## config.mk

```make
export PLATFORM = ihp-sg13g2
export DESIGN_NAME = multicycle_controller
export DESIGN_NICKNAME = d
export VERILOG_FILES = /design/src/rtl/multicycle_controller.sv
export SDC_FILE = /design/constraint.sdc
export NUM_CORES = 1
export LEC_CHECK = 0
export BUFFER_PORTS_ARGS = -buffer_cell sg13g2_buf_2
export CAP_MARGIN = 20
export CELL_PAD_IN_SITES_DETAIL_PLACEMENT = 2
export CELL_PAD_IN_SITES_GLOBAL_PLACEMENT = 2
export CORE_AREA = 18 18 81 84
export CTS_BUF_LIST = sg13g2_buf_8
export CTS_CLUSTER_SIZE = 7
export DETAILED_ROUTE_END_ITERATION = 7
export DIE_AREA = 0 0 99 102
export GPL_ROUTABILITY_DRIVEN = 0
export PLACE_DENSITY = 0.87
export SYNTH_ARGS = -nofsm -noshare
export SYNTH_HDL_FRONTEND = slang
export SYNTH_SLANG_ARGS = --single-unit
export TNS_END_PERCENT = 20
```

## constraint.sdc

```tcl
create_clock -name clk -period 2.51 [get_ports clk]
set_clock_uncertainty 0.2 [all_clocks]
set_input_delay 0.1255 -clock clk [delete_from_list [all_inputs] [get_ports clk]]
set_output_delay 0.1255 -clock clk [all_outputs]
set_load 0.01 [all_outputs]
```

## src/rtl/multicycle_controller.sv

```systemverilog
// multicycle_controller: sequences the shared MIPS datapath (ALU, register
// file, PC, unified memory) through Fetch/Decode/Execute/Memory/Writeback.
// Supports R-format, lw, sw, beq, bne and j; flags unsupported opcodes.
//
// Ports:
//   clk, reset           clock, asynchronous active-high reset (-> FETCH)
//   opcode[5:0]          instruction[31:26] from the instruction register
//   mem_ready            memory access completes this cycle
//   pc_write, pc_write_cond, branch_ne, pc_source[1:0]   PC update control
//   i_or_d, mem_read, mem_write, ir_write                memory/IR control
//   mem_to_reg, reg_dst, reg_write                       register file control
//   alu_src_a, alu_src_b[1:0], alu_op[1:0]               ALU control
//   illegal_op, instr_done                               one-cycle status pulses
//   state[3:0]                                           current state (debug)
//
// Outputs are decoded combinationally from the registered state (plus opcode
// and mem_ready) so every control takes effect in the cycle of its state.
module multicycle_controller (
  input  logic       clk,
  input  logic       reset,
  input  logic [5:0] opcode,
  input  logic       mem_ready,
  output logic       pc_write,
  output logic       pc_write_cond,
  output logic       branch_ne,
  output logic       i_or_d,
  output logic       mem_read,
  output logic       mem_write,
  output logic       ir_write,
  output logic       mem_to_reg,
  output logic       reg_dst,
  output logic       reg_write,
  output logic       alu_src_a,
  output logic [1:0] alu_src_b,
  output logic [1:0] alu_op,
  output logic [1:0] pc_source,
  output logic       illegal_op,
  output logic       instr_done,
  output logic [3:0] state
);

  localparam logic [3:0] S_FETCH     = 4'd0;
  localparam logic [3:0] S_DECODE    = 4'd1;
  localparam logic [3:0] S_MEM_ADDR  = 4'd2;
  localparam logic [3:0] S_MEM_READ  = 4'd3;
  localparam logic [3:0] S_MEM_WB    = 4'd4;
  localparam logic [3:0] S_MEM_WRITE = 4'd5;
  localparam logic [3:0] S_R_EXEC    = 4'd6;
  localparam logic [3:0] S_R_WB      = 4'd7;
  localparam logic [3:0] S_BRANCH    = 4'd8;
  localparam logic [3:0] S_JUMP      = 4'd9;

  localparam logic [5:0] OP_RTYPE = 6'b000000;
  localparam logic [5:0] OP_LW    = 6'b100011;
  localparam logic [5:0] OP_SW    = 6'b101011;
  localparam logic [5:0] OP_BEQ   = 6'b000100;
  localparam logic [5:0] OP_BNE   = 6'b000101;
  localparam logic [5:0] OP_J     = 6'b000010;

  localparam logic [1:0] SRCB_REG   = 2'b00;
  localparam logic [1:0] SRCB_FOUR  = 2'b01;
  localparam logic [1:0] SRCB_IMM   = 2'b10;
  localparam logic [1:0] SRCB_IMMSH = 2'b11;

  localparam logic [1:0] ALU_ADD   = 2'b00;
  localparam logic [1:0] ALU_SUB   = 2'b01;
  localparam logic [1:0] ALU_FUNCT = 2'b10;

  localparam logic [1:0] PCS_ALU    = 2'b00;
  localparam logic [1:0] PCS_ALUOUT = 2'b01;
  localparam logic [1:0] PCS_JUMP   = 2'b10;

  logic [3:0] state_q, state_d;

  // State register
  always_ff @(posedge clk or posedge reset) begin
    if (reset) state_q <= S_FETCH;
    else       state_q <= state_d;
  end

  assign state = state_q;

  // Next-state and control decode; everything held at 0 while reset is high
  // so an abandoned instruction cannot assert a write enable.
  always_comb begin
    state_d       = S_FETCH;
    pc_write      = 1'b0;
    pc_write_cond = 1'b0;
    branch_ne     = 1'b0;
    i_or_d        = 1'b0;
    mem_read      = 1'b0;
    mem_write     = 1'b0;
    ir_write      = 1'b0;
    mem_to_reg    = 1'b0;
    reg_dst       = 1'b0;
    reg_write     = 1'b0;
    alu_src_a     = 1'b0;
    alu_src_b     = SRCB_REG;
    alu_op        = ALU_ADD;
    pc_source     = PCS_ALU;
    illegal_op    = 1'b0;
    instr_done    = 1'b0;

    if (!reset) begin
      unique case (state_q)
        S_FETCH: begin
          mem_read  = 1'b1;
          alu_src_b = SRCB_FOUR;
          ir_write  = mem_ready;
          pc_write  = mem_ready;
          state_d   = mem_ready ? S_DECODE : S_FETCH;
        end
        S_DECODE: begin
          // Branch target is computed speculatively into ALUOut here.
          alu_src_b = SRCB_IMMSH;
          unique case (opcode)
            OP_RTYPE:      state_d = S_R_EXEC;
            OP_LW, OP_SW:  state_d = S_MEM_ADDR;
            OP_BEQ, OP_BNE: state_d = S_BRANCH;
            OP_J:          state_d = S_JUMP;
            default: begin
              illegal_op = 1'b1;
              instr_done = 1'b1;
              state_d    = S_FETCH;
            end
          endcase
        end
        S_MEM_ADDR: begin
          alu_src_a = 1'b1;
          alu_src_b = SRCB_IMM;
          state_d   = (opcode == OP_SW) ? S_MEM_WRITE : S_MEM_READ;
        end
        S_MEM_READ: begin
          mem_read = 1'b1;
          i_or_d   = 1'b1;
          state_d  = mem_ready ? S_MEM_WB : S_MEM_READ;
        end
        S_MEM_WB: begin
          mem_to_reg = 1'b1;
          reg_write  = 1'b1;
          instr_done = 1'b1;
        end
        S_MEM_WRITE: begin
          mem_write  = 1'b1;
          i_or_d     = 1'b1;
          instr_done = mem_ready;
          state_d    = mem_ready ? S_FETCH : S_MEM_WRITE;
        end
        S_R_EXEC: begin
          alu_src_a = 1'b1;
          alu_op    = ALU_FUNCT;
          state_d   = S_R_WB;
        end
        S_R_WB: begin
          reg_dst    = 1'b1;
          reg_write  = 1'b1;
          instr_done = 1'b1;
        end
        S_BRANCH: begin
          alu_src_a     = 1'b1;
          alu_op        = ALU_SUB;
          pc_write_cond = 1'b1;
          pc_source     = PCS_ALUOUT;
          branch_ne     = (opcode == OP_BNE);
          instr_done    = 1'b1;
        end
        S_JUMP: begin
          pc_write   = 1'b1;
          pc_source  = PCS_JUMP;
          instr_done = 1'b1;
        end
        default: state_d = S_FETCH;
      endcase
    end
  end

endmodule

```

==> results of run 1 <==
where the power goes:
group          switching (mW)  internal [mW]  total (mW)
Clock                  0.0229         0.0873       0.110
Sequential           0.000953         0.0879      0.0888
Combinational          0.0212         0.0143      0.0356
final cells by class:
cell class / instances / area (sq um)
inverter: 4 / 21.8
clock buffer: 3 / 70.8
sequential: 4 / 196
fill: 312 / 2780
multi-input combinational: 63 / 635
timing repair buffer: 35 / 310
per-stage QoR:
stage | hold slack [ns] | util | instances
after CTS | 0.0388 | 0.308 | 109
after detailed placement | 0.158 | 0.290 | 106
after floorplan | 0.0477 | - | 76
after global placement | 0.151 | 0.290 | 106
after global routing | 0.0673 | 0.308 | 109
final | 0.0403 | 0.308 | 109
synthesized netlist by cell type (all sizes together) (2+ instances only):
| library cell | n |
|---|---|
| dfrbpq | 4 |
| nor2b | 3 |
| a21o | 4 |
| or4 | 2 |
| buf | 5 |
| o21ai | 5 |
| a21oi | 4 |
| nor3 | 7 |
| and3 | 2 |
| nand3 | 2 |
| nor2 | 7 |
| and4 | 2 |
| a22oi | 2 |
| or2 | 4 |
| inv | 4 |
| nand2b | 6 |
| nand2 | 6 |
| nor4 | 3 |
worst max-delay path, delay by kind of cell (launching register included):
family | cells | cell delay [ns]
simple gates | 2 | 0.41
compound gates | 2 | 0.27
buf+inv | 2 | 0.26
flops | 1 | 0.22
routing by layer:
metal,part of all wire,global-route usage
Metal2,0.58,0.130
Metal3,0.41,0.0628
Metal4,0.0028,0
Metal5,0,0
logic make-up after synthesis:
kind of cell | share of synthesized area
xor+xnor | 0.0162
compound gates | 0.188
simple gates | 0.483
buf+inv | 0.0748
mux | 0.0202
flops | 0.218
cells in the final DEF (no fill, tap or decap), types with 3 or more instances in the layout:
| cell | instances |
|---|---|
| sg13g2_a21oi_1 | 4 |
| sg13g2_nor2_1 | 7 |
| sg13g2_buf_2 | 31 |
| sg13g2_nor2b_1 | 3 |
| sg13g2_buf_8 | 3 |
| sg13g2_or2_1 | 4 |
| sg13g2_nand2_1 | 6 |
| sg13g2_nand2b_1 | 5 |
| sg13g2_buf_1 | 4 |
| sg13g2_inv_1 | 4 |
| sg13g2_nor3_1 | 6 |
| sg13g2_a21o_1 | 4 |
| sg13g2_nor4_1 | 3 |
| sg13g2_o21ai_1 | 5 |
| sg13g2_dfrbpq_1 | 4 |
how the worst max path moves through the flow:
stage                      end  depth (start not counted)      from
finish              instr_done                          6  state[1]
global route        instr_done                          6  state[1]
CTS                 instr_done                          6  state[1]
detailed placement  instr_done                          6  state[1]
global placement     branch_ne                          5  state[0]
floorplan            branch_ne                          4  state[0]
==> results by stage, run 1 <==
GRT:
- The wire length of the first global-routing pass is 5010 um.
- The number of antenna violations at the first check in global routing was 0.
- The sum of overflow across all layers after global routing is 0.
- In the global route stage, overall resource usage came out at 0.0464.
- The pin count of the biggest net entering global routing is 9.
- The via count of the first global-routing pass came to 734.

Timing:
- The number of max-slew violations in the final report is 0.
- The final clock period utilization by the worst path is 0.642.
- The sum of negative setup slack is 0 ns.
- Setup repair after global routing left no endpoint under its margin.
- Timing would allow up to 0.620 GHz.
- The minimum period implied by the final worst setup slack is 1.61 ns.
- In the post-route analysis, the smallest setup slack over all paths is 0.898 ns.
- The count of endpoints failing setup in the final report is 0.
- The number of hold violations in the final report is 0.
- Measured against its own limit, the worst slew margin works out to 0.874.
- The max-fanout violation count is 0.
- At the pin with the least slew margin, the transition time is 0.315 ns.

Setup path:
- The element type at the critical path end is a primary output.
- The endpoint identified for the worst register-to-register timing path is state[2].
- The delay of the slowest cell on the worst path is 0.22 ns.
- The data arrival time of the critical path is 1.29 ns.
- The critical path goes through buf_1 -> nand2b_2 -> or4_1 -> a221oi_1 -> a21o_1 -> buf_2.
- STA classifies the critical path startpoint as a flop.
- The required arrival time at the worst endpoint is 2.18 ns.
- The worst register-to-register path begins at state[1].
- The register-to-register setup slack is 1.17 ns.
- The slowest stage of the critical path belongs to the cell sg13g2_dfrbpq_1.
- The maximum fanout along the worst path is 8.
- The type of the setup path with the least slack is reg -> out.
- Measured in cells, the most critical reg-to-reg path has a length of 5.

Power and ir drop:
- The leakage power of the design is 174 nW.
- The worst-case IR drop observed on VDD is 786 uV.
- The total power draw is 0.235 mW.
- The total power divided by cell area is 190 mW/mm^2.

Floorplan:
- The initial utilization of the core area, before any placement, comes to 0.224.
- The total die area is 0.0101 sq mm.
- The tap cell count is 0.
- The count of boundary I/O pins is 32.
- The die width is 99 um.
- Measured along the y axis, the die boundary spans 102 um.
- The region available for standard cell placement spans 0.00401 sq mm.
- The floorplan has 17 rows.

Clocking:
- The number of buffers created by CTS is 3.
- The clock latency on the worst-skew pair is 0.12 ns.
- The number of buffers on the longest clock path is 2.
- In this run, post-CTS repair resized a total of 0 instances.
- The clock sink total is 4.
- TritonCTS built the clock tree.
- The root buffer cell chosen for the clock tree is sg13g2_buf_8.
- The CTS H-tree depth is 1.
- Once the clock tree was built, the setup fixing pass inserted 0 buffers.
- The clock-pin slew of the registers on the worst-case setup and hold paths is 0.02 ns.
- The number of hold buffers added after cts is 0.

Drt:
- Summed over all nets, wire length on Metal3 after detailed routing comes to 1330 um.
- The Metal2 wire length is 1880 um.
- The sum of Metal4 wire segment lengths after detailed routing is 9 um.
- Dividing the detail-routed via count by the number of cells gives 5.97.
- The number of detailed-routing iterations run before antenna repair is 4.
- The DRC violations left is 0.
- The average wire per standard cell is 29.6 um.
- For this block, the routed nets add up to 3220 um of wire.
- The total number of vias is 651.
- For this block, the initial DRC count from the detailed router was 51.
- The post-detailed-route count of antenna-violating nets is 0.

Placement:
- At the placement stage, the worst setup path has a slack of 1.04 ns.
- Summed over all nets, the half-perimeter wirelength after detailed placement is 2720 um.
- The instance area at placement is 0.00116 sq mm.
- The count of buffers from port buffering is 31.

Synth:
- After synthesis, the mean cell area works out to 11.8 sq um.
- The share of synthesized area in the top cell type comes to 0.218.
- The net count of the mapped netlist is 85.
- Of all cell types, the one taking the most synthesized area is sg13g2_dfrbpq_1.
- The flip-flop and latch count after synthesis is 4.
- The leading register cell type out of synthesis is sg13g2_dfrbpq_1.
- The synthesized netlist contains 26 unique library cells.
- After synthesis, the cell types taking the most area are sg13g2_dfrbpq_1, sg13g2_nor3_1, sg13g2_nor2_1, sg13g2_a21o_1, sg13g2_nand2b_1.
- The combined area of all synthesized cells is 898 sq um.
- For this run, the number of Yosys warnings is 1.
- The sequential area share after synthesis is 0.218.
- After technology mapping, the gate count stands at 76.

Layout:
- The register with the most flip-flops in the layout has 4 of them.
- In the final layout, the share of cells above drive strength 1 is 0.330.
- The antenna diode count is 0.
- The layout overhead on the synthesized area is 37.4%.
- The final design area excluding fillers is 0.00123 sq mm.
- The count of nets after finishing is 120.

Hold path:
- The start point of the worst min-delay path is opcode[3].
- The worst hold path passes through 4 cells.
- In this run the worst hold path is classified as in -> reg.
- The end point of the worst hold path is state[3].

Run:
- The number of max-cap violations is 0.

Run status:
- The run finished with clean final reports.
Note: power is estimated with default switching activity, not from simulation.
==> run 2, diff against run 1 <==
- clock period: 2.51 -> 1.55 ns (I/O delays scaled with it)
==> run 2 against run 1 <==
Against the previous run:
- sequential share of layout area down 0.21 points
- clock-buffer cell count did not move
- critical path depth unchanged
- clock power rose by 62%
- global-route usage is 0.22 points higher
- sequential power grew 62%
- flip-flop and latch count stayed put
- cell area increased by 1.3%
- largest power group unchanged
- highest routed layer unchanged
==> results by stage, run 2 (synthesized netlist as in run 1, its figures left out) <==
Floorplan:
- The die extent in y is 102 um (unchanged).
- The tap cell count was 0 (unchanged).
- The area of the placeable core is 0.00401 sq mm (unchanged).
- The die width was 99 um (unchanged).
- The starting utilization of the core area came to 0.224 (unchanged).
- The count of boundary I/O pins is 32 (unchanged).
- The number of cell rows is 17 (unchanged).
- The total die area is 0.0101 sq mm (unchanged).

Power and ir drop:
- The leakage power of the design is 173 nW (-0.45%).
- The worst supply voltage drop on vdd is 2310 uV (+190%).
- The total power draw came to 0.382 mW (+63%).
- The total power divided by cell area is 306 mW/mm^2 (+61%).

Layout:
- The library cells used most frequently in the layout, excluding fill and tap cells, are sg13g2_buf_2, sg13g2_nor2_1, sg13g2_nand2_1, sg13g2_nor3_1.
- Compared with the post-synthesis result, the final layout area differs by 39.2%.
- The number of flip-flops under the largest register name came to 4 (unchanged).
- The count of nets after finishing is 121 (+0.83%).
- The number of inserted filler cells in the final layout is 309 (-0.96%).
- The share of post-route cells with drive strength above 1 is 0.327 (-0.00300).
- The final design area excluding fillers came to 0.00125 sq mm (+1.3%).
- The multi-input gate area in the final layout is 635 sq um (unchanged).
- The library cell used most frequently in the layout, excluding fill and tap cells, is sg13g2_buf_2.
- The antenna diode count was 0 (unchanged).
- The area used by sequential logic in the layout is 196 sq um (unchanged).

Timing:
- The number of hold violations in the final report came to 0 (unchanged).
- The final-layout worst hold slack is 0.0000312 ns (-0.0402 ns).
- Setup repair after global routing left no endpoint under its margin.
- The headroom to the max-slew limit was 0.888 (+0.0136).
- The max-fanout violation count is 0 (unchanged).
- The number of max-slew violations in the final report was 0 (unchanged).
- The measured slew at the worst slew-check pin is 0.281 ns (-0.0342 ns).
- The final clock period utilization by the worst path is 0.898.
- Counting I/O delays and the setup requirement, the final critical path takes 1.39 ns.
- The count of endpoints failing setup in the final report is 0 (unchanged).
- The sum of negative setup slack was 0 ns (unchanged).
- For this run, the top clock speed supported by timing is 0.718 GHz.

Drt:
- The via density per instance is 6.27 (+5.0%).
- The starting DRC count in detailed routing was 83 (+63%).
- The total number of vias came to 690 (+6.0%).
- The post-detailed-routing wire length is 3370 um (+4.6%).
- The post-detailed-route count of antenna-violating nets is 0 (unchanged).
- The DRC violations left came to 0 (unchanged).
- The number of detailed-routing iterations run before antenna repair is 4 (unchanged).
- The average wire per standard cell is 30.6 um (+3.7%).
- The sum of Metal4 wire segment lengths after detailed routing was 76 um (+740%).
- The Metal2 wire length came to 1910 um (+1.4%).
- The wire length on Metal3 was 1390 um (+4.1%).

Setup path:
- The type of the setup path with the least slack is reg -> out.
- The maximum fanout along the worst path is 8 (unchanged).
- The data arrival time of the critical path is 1.11 ns (-0.18 ns).
- The required arrival time at the worst endpoint is 1.27 ns (-0.91 ns).
- The number of cells traversed by the worst register-to-register path was 5 (unchanged).
- The capturing point of the worst reg2reg path is state[2].
- STA classifies the critical path endpoint as a primary output.
- The startpoint of the lowest-slack register-to-register path is state[1].
- The worst setup path is launched from a flop.
- The register-to-register setup slack is 0.31 ns (-0.86 ns).

Run status:
- The run finished with clean final reports.

GRT:
- The pin count of the biggest net entering global routing is 9 (unchanged).
- The number of antenna violations at the first check in global routing is 0 (unchanged).
- The wire length of the first global-routing pass is 5310 um (+5.9%).
- The via count of the first global-routing pass is 724 (-1.4%).
- The total routing usage reported by global routing was 0.0486 (+0.00219).
- The sum of overflow across all layers after global routing is 0 (unchanged).

Clocking:
- The clock sink total was 4 (unchanged).
- TritonCTS built the clock tree.
- The quantity of gates resized following cts was 0 (unchanged).
- The CTS H-tree depth is 1 (unchanged).
- The number of buffers on the longest clock path was 2 (unchanged).
- The tree is rooted in a sg13g2_buf_8.
- The number of buffers created by CTS is 3 (unchanged).
- The clock-pin slew of the registers on the worst-case setup and hold paths came to 0.02 ns (about the same).
- The clock latency on the worst-skew pair came to 0.12 ns (about the same).

Placement:
- The half-perimeter wire length after placement is 2760 um (+1.5%).
- The count of buffers from port buffering was 31 (unchanged).
- The instance area at placement is 0.00116 sq mm (unchanged).

Run:
- The number of max-cap violations is 0 (unchanged).

Hold path:
- In this run the worst hold path is classified as in -> reg.
- The worst hold path cell count was 4 (unchanged).
- The end point of the worst hold path is state[3].
- The start point of the worst min-delay path is opcode[4].
-- run 2: layout make-up --
cell class / count / area share
clock buffers: 3 / 0.0566
multi-input cells: 63 / 0.508
flip-flops and latches: 4 / 0.157
repair buffers: 36 / 0.261
inverters: 4 / 0.0174
-- run 2: power by group --
part / total, mW / internal [mW] / switching [mW]
Clock: 0.178 / 0.141 / 0.0369
Sequential: 0.144 / 0.142 / 0.00204
Combinational: 0.0597 / 0.0245 / 0.0351
-- run 2: through the flow --
step | instances | setup slack [ns] | util
after global routing | 110 | 0.0456 | 0.312
after floorplan | 76 | 0.396 | -
final | 110 | 0.158 | 0.312
after global placement | 106 | 0.308 | 0.290
after CTS | 110 | 0.140 | 0.312
after detailed placement | 106 | 0.294 | 0.290
-- run 2: how the worst max path moves through the flow --
| stage | from | to | slack [ns] | cells after the start |
|---|---|---|---|---|
| 6_report | state[1] | instr_done | 0.16 | 6 |
| 5_1_grt | state[3] | branch_ne | 0.05 | 4 |
| 4_1_cts | state[3] | branch_ne | 0.14 | 4 |
| 3_5_place_dp | state[3] | branch_ne | 0.29 | 4 |
| 3_3_place_gp | state[3] | branch_ne | 0.31 | 4 |
| 2_1_floorplan | state[0] | branch_ne | 0.40 | 4 |
-- run 2: critical path, cell delays in order (launching register included) --
cell,delay (ns)
sg13g2_dfrbpq_1,0.26
sg13g2_buf_1,0.19
sg13g2_nand2b_1,0.14
sg13g2_o21ai_1,0.10
sg13g2_o21ai_1,0.10
sg13g2_a21o_1,0.12
sg13g2_buf_2,0.08
-- run 2: timing repair --
item / CTS / global route
setup buffers: 0 / 0
endpoints found under the setup margin: 0 / 0
hold buffers: 1 / 0
endpoints found under the hold margin: 1 / 0
-- run 2: routing by layer --
| layer | GRT usage | share of wire | up-vias |
|---|---|---|---|
| Metal5 | 0 | 0 | - |
| Metal4 | 0 | 0.023 | 0 |
| Metal3 | 0.0632 | 0.41 | 14 |
| Metal2 | 0.139 | 0.57 | 336 |
| Metal1 | - | - | 340 |
==> run 3, diff against run 2 <==
==> constraint.sdc (replaced) <==
create_clock -name clk -period 1.55 [get_ports clk]
set_clock_uncertainty 0.2 [all_clocks]
set_input_delay 0.155 -clock clk [delete_from_list [all_inputs] [get_ports clk]]
set_output_delay 0.155 -clock clk [all_outputs]
set_load 0.01 [all_outputs]
==> run 3 against run 2 <==
Against the previous run:
- clock power rose by 2%
- critical path depth fell by 1
- sequential power barely moved
- critical path type unchanged
- global-route usage fell by 0.29 points
- flip-flop and latch count did not move
- utilization rose by 0.36 points
- worst setup slack got worse by 0.096 ns
- sequential share of layout area fell by 0.18 points
- die area did not move
- critical endpoint unchanged
==> results by stage, run 3 (synthesized netlist as in run 1, its figures left out) <==
Run status:
- The run finished with clean final reports.

Drt:
- The number of detailed-routing iterations run before antenna repair is 4 (unchanged).
- The sum of Metal4 wire segment lengths after detailed routing is 89 um (+17%).
- The post-detailed-route count of antenna-violating nets is 0 (unchanged).
- The Metal2 wire length is 1840 um (-3.4%).
- The post-detailed-routing wire length was 3270 um (-3.1%).
- The DRC violations left was 0 (unchanged).
- The total number of vias is 681 (-1.3%).
- The average wire per standard cell is 28.9 um (-5.7%).
- The via density per instance is 6.03 (-3.9%).
- In this run the top signal layer used is Metal4.
- The wire length on Metal3 was 1330 um (-3.8%).
- The starting DRC count in detailed routing came to 18 (-78%).

Placement:
- The count of buffers from port buffering is 31 (unchanged).
- The half-perimeter wire length after placement is 2740 um (-0.61%).

Clocking:
- The number of buffers created by CTS was 3 (unchanged).
- The root buffer selected by CTS is sg13g2_buf_8.
- The CTS H-tree depth is 1 (unchanged).
- The number of buffers on the longest clock path is 2 (unchanged).
- The clock sink total was 4 (unchanged).
- The clock latency on the worst-skew pair is 0.12 ns (about the same).
- The CTS tree is done.
- The clock-pin slew of the registers on the worst-case setup and hold paths is 0.02 ns (about the same).

Layout:
- The library cells used most frequently in the layout, excluding fill and tap cells, are sg13g2_buf_2, sg13g2_nor2_1, sg13g2_buf_1, sg13g2_nand2_1, sg13g2_nor3_1.
- The layout overhead on the synthesized area is 40.8%.
- The antenna diode count is 0 (unchanged).
- The number of flip-flops under the largest register name is 4 (unchanged).
- The leading cell type in the layout, fill and taps excluded is sg13g2_buf_2.
- The count of nets after finishing is 124 (+2.5%).
- The share of post-route cells with drive strength above 1 is 0.327 (about the same).
- The post-route core utilization is 0.315 (+0.00362).

Floorplan:
- The area of the placeable core came to 0.00401 sq mm (unchanged).
- The die extent in y is 102 um (unchanged).
- The die width was 99 um (unchanged).
- The tap cell count is 0 (unchanged).
- The count of boundary I/O pins is 32 (unchanged).
- The total die area came to 0.0101 sq mm (unchanged).
- The starting utilization of the core area came to 0.224 (unchanged).
- The number of cell rows came to 17 (unchanged).

GRT:
- The wire length of the first global-routing pass is 5100 um (-3.9%).
- The number of antenna violations at the first check in global routing came to 0 (unchanged).
- The pin count of the biggest net entering global routing is 9 (unchanged).
- The total routing usage reported by global routing is 0.0457 (-0.00292).
- The sum of overflow across all layers after global routing came to 0 (unchanged).
- The via count of the first global-routing pass came to 717 (-0.97%).

Power and ir drop:
- The relative contribution of the clock network to total power is 0.470 (+0.003).
- The leakage power of the design was 173 nW (+0.30%).
- The part of the total power dissipated in combinational logic is 0.156 (about the same).
- The sequential fraction of design power is 0.374 (-0.003).
- The switching power as a share of total power is 0.200 (+0.00676).
- The total power divided by cell area is 306 mW/mm^2 (-0.14%).
- The worst supply voltage drop on vdd is 1360 uV (-41%).
- The net switching component of the power is 0.0774 mW (+4.5%).
- The internal power of the cells is 0.309 mW (+0.18%).

Setup path:
- STA classifies the critical path startpoint as a flop.
- The maximum fanout along the worst path is 8 (unchanged).
- The delay of the slowest cell on the worst path is 0.24 ns (-0.02 ns).
- The signal on the critical path passes through nand2b_2 -> or4_1 -> a221oi_1 -> a21o_1 -> buf_2.
- Among cell families on the critical path, the largest total delay comes from simple AND/OR/NAND/NOR gates.
- The element type at the critical path end is a primary output.
- The data arrival time of the critical path came to 1.13 ns (+0.02 ns).
- The critical path buffer and inverter count is 1 (-1).
- The required arrival time at the worst endpoint was 1.19 ns (-0.08 ns).
- For this design, the slowest cell found on the critical path is sg13g2_dfrbpq_1.
- The critical path is of the reg -> out type.

Run:
- The number of max-cap violations is 0 (unchanged).

Timing:
- The sum of negative setup slack came to 0 ns (unchanged).
- The final clock period utilization by the worst path is 0.960 (+0.0622).
- Setup repair after global routing left no endpoint under its margin.
- The max-fanout violation count is 0 (unchanged).
- The number of hold violations in the final report is 0 (unchanged).
- The headroom to the max-slew limit is 0.887 (-0.00133).
- The count of endpoints failing setup in the final report came to 0 (unchanged).
- The number of max-slew violations in the final report is 0 (unchanged).
- The measured slew at the worst slew-check pin is 0.284 ns (+0.00333 ns).
- The maximum clock frequency is 0.672 GHz (-6.5%).
- The minimum period implied by the final worst setup slack was 1.49 ns (+0.0964 ns).

Hold path:
- The min-delay analysis places its worst path in the category in -> reg.
[run 3: metal layers]
metal | global-route usage | vias to the layer above
Metal4 | 0 | 0
Metal2 | 0.126 | 320
Metal5 | 0 | -
Metal3 | 0.0632 | 14
Metal1 | - | 347
[run 3: final cells by class]
class,instances,area (sq um)
multi-input cells,63,635
flip-flops and latches,4,196
fillers,307,2750
inverters,4,21.8
clock buffers,3,70.8
repair buffers,39,341
[run 3: path summary, 6_finish.rpt]
| path | from | to | slack, ns | depth (start not counted) |
|---|---|---|---|---|
| max | state[1] | instr_done | 0.06 | 5 |
| min in group asynchronous | reset | state[2] | 0.21 | 2 |
| max in group asynchronous | reset | state[3] | 0.92 | 2 |
| min | opcode[3] | state[3] | 0.07 | 4 |
| min reg2reg | state[3] | state[3] | 0.29 | 2 |
| max reg2reg | state[1] | state[2] | 0.33 | 5 |
[run 3: power by group through the flow]
stage                     sequential, mW  combinational (mW)  clock, mW
after floorplan                    0.145              0.0290          0
after global placement             0.145              0.0549          0
after detailed placement           0.145              0.0576          0
after CTS                          0.145              0.0577      0.180
after global routing               0.145              0.0662      0.187
final                              0.145              0.0601      0.182
[run 3: metrics by stage]
step	cell area [sq um]	hold slack (ns)	power (mW)	setup WS [ns]	instances
floorplan	898	0.0772	0.174	0.318	76
CTS	1230	0.0739	0.382	0.0469	109
global placement	1160	0.179	0.200	0.207	106
global route	1260	0.101	0.398	0.0165	113
finish	1260	0.0687	0.386	0.0615	113
detailed placement	1160	0.196	0.203	0.174	106
[run 3: worst reg2reg max path, stage by stage, from the launching register on]
cell	delay, ns
sg13g2_dfrbpq_1	0.24
sg13g2_nand2b_2	0.19
sg13g2_buf_1	0.10
sg13g2_o21ai_1	0.13
sg13g2_a22oi_1	0.09
sg13g2_a21oi_1	0.12
[run 3: repair_timing]
action                     CTS  global route
setup buffers                0             4
hold buffers                 0             0
setup endpoints to repair    0             1
resized for setup            0             1
